`config.mk`:
```
export PLATFORM = ihp-sg13g2
export DESIGN_NAME = alu_issue_stage_flat
export DESIGN_NICKNAME = d
export VERILOG_FILES = /design/src/rtl/alu_issue_if.sv /design/src/rtl/alu_issue_stage.sv /design/src/flat_wrapper.sv
export SDC_FILE = /design/constraint.sdc
export NUM_CORES = 1
export LEC_CHECK = 0
export BUFFER_PORTS_ARGS = -buffer_cell sg13g2_buf_2
export CORE_ASPECT_RATIO = 0.9
export CORE_UTILIZATION = 56
export CTS_BUF_LIST = sg13g2_buf_16
export CTS_CLUSTER_SIZE = 8
export DETAILED_ROUTE_END_ITERATION = 10
export PLACE_DENSITY = 0.82
export SYNTH_ARGS = -nofsm -noshare
export SYNTH_HDL_FRONTEND = slang
export SYNTH_SLANG_ARGS = --single-unit
```
`constraint.sdc`:
```
create_clock -name clk -period 1.6 [get_ports clk]
set_clock_uncertainty 0.05 [all_clocks]
set_input_delay 0.08 -clock clk [delete_from_list [all_inputs] [get_ports clk]]
set_output_delay 0.08 -clock clk [all_outputs]
set_load 0.02 [all_outputs]
```
`src/rtl/alu_issue_if.sv`:
```
// alu_issue_if: handshake and data bundle between ID decode, the ALU issue
// stage and the EX stage.
//   Upstream   : in_valid/in_ready, alu_op, funct, shamt, alu_src, rs_data, rt_data, imm
//   Downstream : out_valid/out_ready, aluctl, alu_a, alu_b, shift_amount
// Modports:
//   slave  - the issue stage (consumes upstream, produces downstream)
//   master - the environment around it (decode + EX)
interface alu_issue_if #(
  parameter int unsigned IMM_W  = 16,
  parameter int unsigned DATA_W = 32
);
  logic              in_valid;
  logic              in_ready;
  logic [1:0]        alu_op;
  logic [5:0]        funct;
  logic [4:0]        shamt;
  logic              alu_src;
  logic [DATA_W-1:0] rs_data;
  logic [DATA_W-1:0] rt_data;
  logic [IMM_W-1:0]  imm;

  logic              out_valid;
  logic              out_ready;
  logic [3:0]        aluctl;
  logic [DATA_W-1:0] alu_a;
  logic [DATA_W-1:0] alu_b;
  logic [4:0]        shift_amount;

  modport slave (
    input  in_valid, alu_op, funct, shamt, alu_src, rs_data, rt_data, imm, out_ready,
    output in_ready, out_valid, aluctl, alu_a, alu_b, shift_amount
  );

  modport master (
    output in_valid, alu_op, funct, shamt, alu_src, rs_data, rt_data, imm, out_ready,
    input  in_ready, out_valid, aluctl, alu_a, alu_b, shift_amount
  );
endinterface

```
`src/rtl/alu_issue_stage.sv`:
```
// alu_issue_stage: issue side of the 32-bit ALU. Decodes ALUOp+funct into the
// 4-bit ALU control code, selects operands, and holds ops in a 2-entry
// valid/ready skid stage at the ID->EX boundary (1-cycle latency, 1 op/cycle).
// Ports:
//   clk          rising-edge clock
//   rst_n        asynchronous active-low reset
//   flush        synchronous flush, drops every held op and any concurrent input
//   bus          alu_issue_if.slave (upstream op + downstream ALU request)
//   illegal_err  sticky illegal-funct flag
// Optional feature: define ALU_ISSUE_ILLEGAL_TRAP_EN to swallow illegal ops
// (accepted but never issued) and raise illegal_err until reset. Without it,
// illegal ops are issued with aluctl=4'hF and illegal_err is tied low.
module alu_issue_stage #(
  parameter int unsigned IMM_W  = 16,
  parameter int unsigned DATA_W = 32  // fixed to the ALU width
) (
  input  logic         clk,
  input  logic         rst_n,
  input  logic         flush,
  alu_issue_if.slave   bus,
  output logic         illegal_err
);

  localparam logic [3:0] CtlIllegal = 4'hF;

  typedef struct packed {
    logic [3:0]        ctl;
    logic [DATA_W-1:0] a;
    logic [DATA_W-1:0] b;
    logic [4:0]        sh;
  } op_t;

  typedef enum logic [1:0] {StEmpty, StBusy, StFull} state_e;

  state_e state_q;
  op_t    out_q;
  op_t    skid_q;
  logic   out_valid_q;
  logic   in_ready_q;
  op_t    dec_op;
  logic   is_sll;
  logic   accept;
  logic   drain;
  logic   load;

  // Decode and operand select
  always_comb begin
    dec_op     = '0;
    dec_op.ctl = CtlIllegal;
    unique case (bus.alu_op)
      2'b00: dec_op.ctl = 4'd2;
      2'b01: dec_op.ctl = 4'd6;
      2'b11: dec_op.ctl = 4'd1;
      2'b10: begin
        case (bus.funct)
          6'h20:   dec_op.ctl = 4'd2;
          6'h22:   dec_op.ctl = 4'd6;
          6'h24:   dec_op.ctl = 4'd0;
          6'h25:   dec_op.ctl = 4'd1;
          6'h2A:   dec_op.ctl = 4'd7;
          6'h27:   dec_op.ctl = 4'd12;
          6'h00:   dec_op.ctl = 4'd10;
          default: dec_op.ctl = CtlIllegal;
        endcase
      end
      default: dec_op.ctl = CtlIllegal;
    endcase

    is_sll = (bus.alu_op == 2'b10) && (bus.funct == 6'h00);
    if (is_sll) begin
      // Shifts operate on rt; rs is ignored
      dec_op.a  = bus.rt_data;
      dec_op.b  = '0;
      dec_op.sh = bus.shamt;
    end else begin
      dec_op.a  = bus.rs_data;
      dec_op.b  = bus.alu_src ? {{(DATA_W-IMM_W){bus.imm[IMM_W-1]}}, bus.imm} : bus.rt_data;
      dec_op.sh = '0;
    end
  end

  assign accept = bus.in_valid & in_ready_q;
  assign drain  = out_valid_q & bus.out_ready;

`ifdef ALU_ISSUE_ILLEGAL_TRAP_EN
  logic dec_illegal;
  logic illegal_q;
  assign dec_illegal = (dec_op.ctl == CtlIllegal);
  // Illegal ops complete the handshake but become a bubble
  assign load        = accept & ~dec_illegal;
  assign illegal_err = illegal_q;
`else
  assign load        = accept;
  assign illegal_err = 1'b0;
`endif

  always_ff @(posedge clk or negedge rst_n) begin
    if (!rst_n) begin
      state_q     <= StEmpty;
      out_q       <= '0;
      skid_q      <= '0;
      out_valid_q <= 1'b0;
      in_ready_q  <= 1'b1;
`ifdef ALU_ISSUE_ILLEGAL_TRAP_EN
      illegal_q   <= 1'b0;
`endif
    end else if (flush) begin
      // Flush wins over accept and drain; a concurrent input op is lost
      state_q     <= StEmpty;
      out_valid_q <= 1'b0;
      in_ready_q  <= 1'b1;
    end else begin
`ifdef ALU_ISSUE_ILLEGAL_TRAP_EN
      if (accept && dec_illegal) begin
        illegal_q <= 1'b1;
      end
`endif
      unique case (state_q)
        StEmpty: begin
          if (load) begin
            out_q       <= dec_op;
            out_valid_q <= 1'b1;
            state_q     <= StBusy;
          end
        end
        StBusy: begin
          if (load && drain) begin
            out_q <= dec_op;
          end else if (load) begin
            skid_q     <= dec_op;
            in_ready_q <= 1'b0;
            state_q    <= StFull;
          end else if (drain) begin
            out_valid_q <= 1'b0;
            state_q     <= StEmpty;
          end
        end
        StFull: begin
          // in_ready is low here, so nothing new can arrive
          if (drain) begin
            out_q      <= skid_q;
            in_ready_q <= 1'b1;
            state_q    <= StBusy;
          end
        end
        default: begin
          state_q     <= StEmpty;
          out_valid_q <= 1'b0;
          in_ready_q  <= 1'b1;
        end
      endcase
    end
  end

  assign bus.in_ready     = in_ready_q;
  assign bus.out_valid    = out_valid_q;
  assign bus.aluctl       = out_q.ctl;
  assign bus.alu_a        = out_q.a;
  assign bus.alu_b        = out_q.b;
  assign bus.shift_amount = out_q.sh;

endmodule

```
`src/flat_wrapper.sv`:
```
// flat-port wrapper written by rule: the top's interface ports become plain ports
module alu_issue_stage_flat 
#(
  parameter int unsigned IMM_W  = 16,
  parameter int unsigned DATA_W = 32                           
)
  (clk, rst_n, flush, illegal_err, bus_in_valid, bus_alu_op, bus_funct, bus_shamt, bus_alu_src, bus_rs_data, bus_rt_data, bus_imm, bus_out_ready, bus_in_ready, bus_out_valid, bus_aluctl, bus_alu_a, bus_alu_b, bus_shift_amount);
  alu_issue_if #(.IMM_W(IMM_W), .DATA_W(DATA_W)) bus_i ();
  input  logic clk;
  input  logic rst_n;
  input  logic flush;
  output logic illegal_err;
  input wire logic [$bits(bus_i.in_valid)-1:0] bus_in_valid;
  input wire logic [$bits(bus_i.alu_op)-1:0] bus_alu_op;
  input wire logic [$bits(bus_i.funct)-1:0] bus_funct;
  input wire logic [$bits(bus_i.shamt)-1:0] bus_shamt;
  input wire logic [$bits(bus_i.alu_src)-1:0] bus_alu_src;
  input wire logic [$bits(bus_i.rs_data)-1:0] bus_rs_data;
  input wire logic [$bits(bus_i.rt_data)-1:0] bus_rt_data;
  input wire logic [$bits(bus_i.imm)-1:0] bus_imm;
  input wire logic [$bits(bus_i.out_ready)-1:0] bus_out_ready;
  output wire logic [$bits(bus_i.in_ready)-1:0] bus_in_ready;
  output wire logic [$bits(bus_i.out_valid)-1:0] bus_out_valid;
  output wire logic [$bits(bus_i.aluctl)-1:0] bus_aluctl;
  output wire logic [$bits(bus_i.alu_a)-1:0] bus_alu_a;
  output wire logic [$bits(bus_i.alu_b)-1:0] bus_alu_b;
  output wire logic [$bits(bus_i.shift_amount)-1:0] bus_shift_amount;
  assign bus_i.in_valid = bus_in_valid;
  assign bus_i.alu_op = bus_alu_op;
  assign bus_i.funct = bus_funct;
  assign bus_i.shamt = bus_shamt;
  assign bus_i.alu_src = bus_alu_src;
  assign bus_i.rs_data = bus_rs_data;
  assign bus_i.rt_data = bus_rt_data;
  assign bus_i.imm = bus_imm;
  assign bus_i.out_ready = bus_out_ready;
  assign bus_in_ready = bus_i.in_ready;
  assign bus_out_valid = bus_i.out_valid;
  assign bus_aluctl = bus_i.aluctl;
  assign bus_alu_a = bus_i.alu_a;
  assign bus_alu_b = bus_i.alu_b;
  assign bus_shift_amount = bus_i.shift_amount;
  alu_issue_stage #(.IMM_W(IMM_W), .DATA_W(DATA_W)) u_core (.clk(clk), .rst_n(rst_n), .flush(flush), .bus(bus_i), .illegal_err(illegal_err));
endmodule
```
==> flow_metrics.env <==
export IMPL_outcome="finished with violations"
export IMPL_violations="max-fanout violations"
export IMPL_cts_buffers=49
export IMPL_fanout_violations=1
export IMPL_synthFlopType="dfrbpq_1"
export IMPL_cts_buffer_depth=3
export IMPL_antenna_cells=0
export IMPL_firstDrtPassIters=4
export IMPL_taps=0
export IMPL_ys_seq_area_share_pct=50.1
export IMPL_fillers=1000
export IMPL_clk_latency_ps=290
export IMPL_io_buffers=173
export IMPL_wl_metal2_mm=18.3
export IMPL_synth_most_common_cell="dfrbpq_1"
export IMPL_min_period_ps=1520
export IMPL_hpwl_mm=25.2
export IMPL_grt_total_usage_pct=12.1
export IMPL_drt_iter0_drc=489
export IMPL_fin_setup_tns_ps=0
export IMPL_synth_cells=869
export IMPL_endpoint_kind="flip-flop"
export IMPL_drive_above_1_share_pct=23.3
export IMPL_cts_setup_buffers=0
export IMPL_yosys_cell_types_count=28
export IMPL_antenna_left=0
export IMPL_place_congestion=0.511
export IMPL_clk_pin_slew_ps=20
export IMPL_rsz0062_at_grt="no"
export IMPL_peakVddDrop_v=0.00826
export IMPL_synth_top_area_share_pct=50.1
export IMPL_final_max_slew_viol_count=0
export IMPL_yosysWarnings=1
export IMPL_finalCritPeriodShare_pct=95.0
export IMPL_fin_nets=1321
export IMPL_cp_data_arrival_time_ps=1630
export IMPL_timing_fmax_mhz=658
export IMPL_io_pins=175
export IMPL_maxCapViolCount=0
export IMPL_routed_wl_mm=35.2
export IMPL_start_kind="input pin"
export IMPL_place_ws_ps=100
export IMPL_die_x_um=206
export IMPL_p_leak_nw=558
export IMPL_dieArea_sq_um=38800
export IMPL_overflow=0
export IMPL_synth_top_area_cell="dfrbpq_1"
export IMPL_dr_total_vias=7759
export IMPL_setup_ws_ps=80.3
export IMPL_syn_avg_cell_area_sq_um=16.9
export IMPL_rows=40
export IMPL_postSynthNetCount=968
export IMPL_hold_class="input pin to flip-flop"
export IMPL_htreeDepth=5
export IMPL_grt_pass1_vias=7817
export IMPL_synthesis_area_sq_um=14700
export IMPL_hold_viol=0
export IMPL_powerDensity_nw_per_um2=790
export IMPL_wl_metal3_mm=15.3
export IMPL_critPathKind="input pin to flip-flop"
export IMPL_die_y_um=189
export IMPL_cts_tree="built"
export IMPL_setup_viol=0
export IMPL_route_detailed_drc=0
export IMPL_cts_sinks=150
export IMPL_synth_seq_cells=150
export IMPL_antenna_found_initial=0
export IMPL_cp_max_fo=8
export IMPL_cts_root_buf="buf_16"
export IMPL_area_growth_syn_to_layout_pct=35.1
export IMPL_worstPathRequired_ps=1710
export IMPL_synthTopCellsByCount="150 x dfrbpq_1, 117 x a21oi_1, 98 x nor2_1"
export IMPL_postLayoutCoreUtil_pct=77.2
export IMPL_start_util_pct=57.1
export IMPL_routedWlPerCell_um=28.6
export IMPL_vias_per_cell=6.31
export IMPL_grt_max_degree=17
export IMPL_grt_pass1_wl_mm=54.8
export IMPL_tightestPinTransition_ps=301
export IMPL_wl_metal4_mm=1.59
export IMPL_relSlewSlack_pct=88.0
export IMPL_synth_area_leaders="dfrbpq_1 50%, a21oi_1 7.2%, nor2_1 4.8%, mux2_1 4.8%, nor4_2 4.7%"
export IMPL_whs_ps=20.8
export IMPL_core_area_sq_um=25700
## per-stage QoR
step                power (mW)  instance area, sq um  std cells
finish                    15.7                 19800       1230
global route              16.2                 19800       1230
CTS                       15.7                 19800       1230
detailed placement        9.52                 16700       1120
global placement          9.44                 16700       1120
floorplan                 8.57                 14700        869
## cell families (layout without fill, tap and decap cells)
kind of cell           after synthesis  count (layout)  synth area share (%)
flip-flops                         150             150                  50.1
multiplexers                        39              39                  4.82
other                                1               1                0.0495
AO/OA/AOI/OAI                      227             227                  15.1
buffers and inverters               90             451                  6.37
AND/OR/NAND/NOR                    362             362                  23.6
## final cells by class
| class | count | area, sq um | area share [%] |
|---|---|---|---|
| clock buffer | 49 | 2220 | 11.2 |
| clock inverter | 10 | 54.4 | 0.275 |
| inverter | 9 | 49.0 | 0.247 |
| multi-input combinational | 628 | 6400 | 32.3 |
| sequential | 150 | 7350 | 37.1 |
| tie | 1 | 7.26 | 0.0366 |
| timing repair buffer | 383 | 3750 | 18.9 |
## where the power goes
group | internal, mW | switching (mW) | total, mW
clock network | 4.45 | 1.58 | 6.03
registers | 6.88 | 0.483 | 7.37
logic | 1.08 | 1.19 | 2.27
total | 12.4 | 3.25 | 15.7
## flip-flops by register name (all words and copies together) (netlist names)
name / flops
u_core.state_q: 2
u_core.bus.out_valid: 1
u_core.bus.alu_b: 32
u_core.bus.shift_amount: 5
u_core.skid_q: 73
u_core.bus.aluctl: 4
u_core.bus.alu_a: 32
u_core.bus.in_ready: 1
## cells in the final DEF, fill, tap and decap left out, types with 2 or more instances in the layout
cell type and instances:
nand2b_1 23, and2_1 48, buf_4 2, nor4_2 32, mux2_1 39, nand3_1 5, nor2b_1 25, dfrbpq_1 150
or3_1 2, buf_1 131, a21o_1 32, nor3_1 71, a22oi_1 21, nor2_1 98, buf_8 9, buf_2 190
nor4_1 2, o21ai_1 56, inv_1 19, buf_16 49, nand3b_1 2, nor2b_2 2, nand2_1 47, a21oi_1 117
dlygate4sd3_1 51
## worst paths after layout
check                                              endpoint  cells past startpoint  slack, ps                              from
hold reg to reg            u_core.bus.alu_b[12]$_DFFE_PN0P_                      2        230  u_core.bus.alu_b[12]$_DFFE_PN0P_
setup / recovery              u_core.skid_q[41]$_DFFE_PN0P_                     10         80                      bus_funct[2]
min in group asynchronous   u_core.bus.alu_b[1]$_DFFE_PN0P_                      2        190                             rst_n
max in group asynchronous  u_core.bus.alu_a[11]$_DFFE_PN0P_                      3        910                             rst_n
setup reg to reg           u_core.bus.alu_a[24]$_DFFE_PN0P_                      7        130     u_core.state_q[1]$_DFFE_PN0P_
hold / removal                u_core.skid_q[38]$_DFFE_PN0P_                      4         20                    bus_rs_data[1]
## layer usage
| layer | vias up | GRT usage, % | part of all wire, % |
|---|---|---|---|
| Metal5 | - | 0 | 0 |
| Metal4 | 0 | 0.419 | 4.5 |
| Metal3 | 272 | 18.6 | 44 |
| Metal2 | 3622 | 30.7 | 52 |
| Metal1 | 3865 | - | - |
## timing repair
action,4_1_cts,5_1_grt
endpoints found under the setup margin,0,15
gates resized for setup,0,3
endpoints found under the hold margin,40,0
hold buffers,51,0
## worst max-delay path: stages
cell	delay, ps
buf_2	80
or4_1	260
nor3_2	110
buf_2	150
buf_8	100
buf_2	110
buf_1	170
a21oi_1	100
dlygate4sd3_1	390
a21oi_1	80
(Power assumes the default switching activity.)
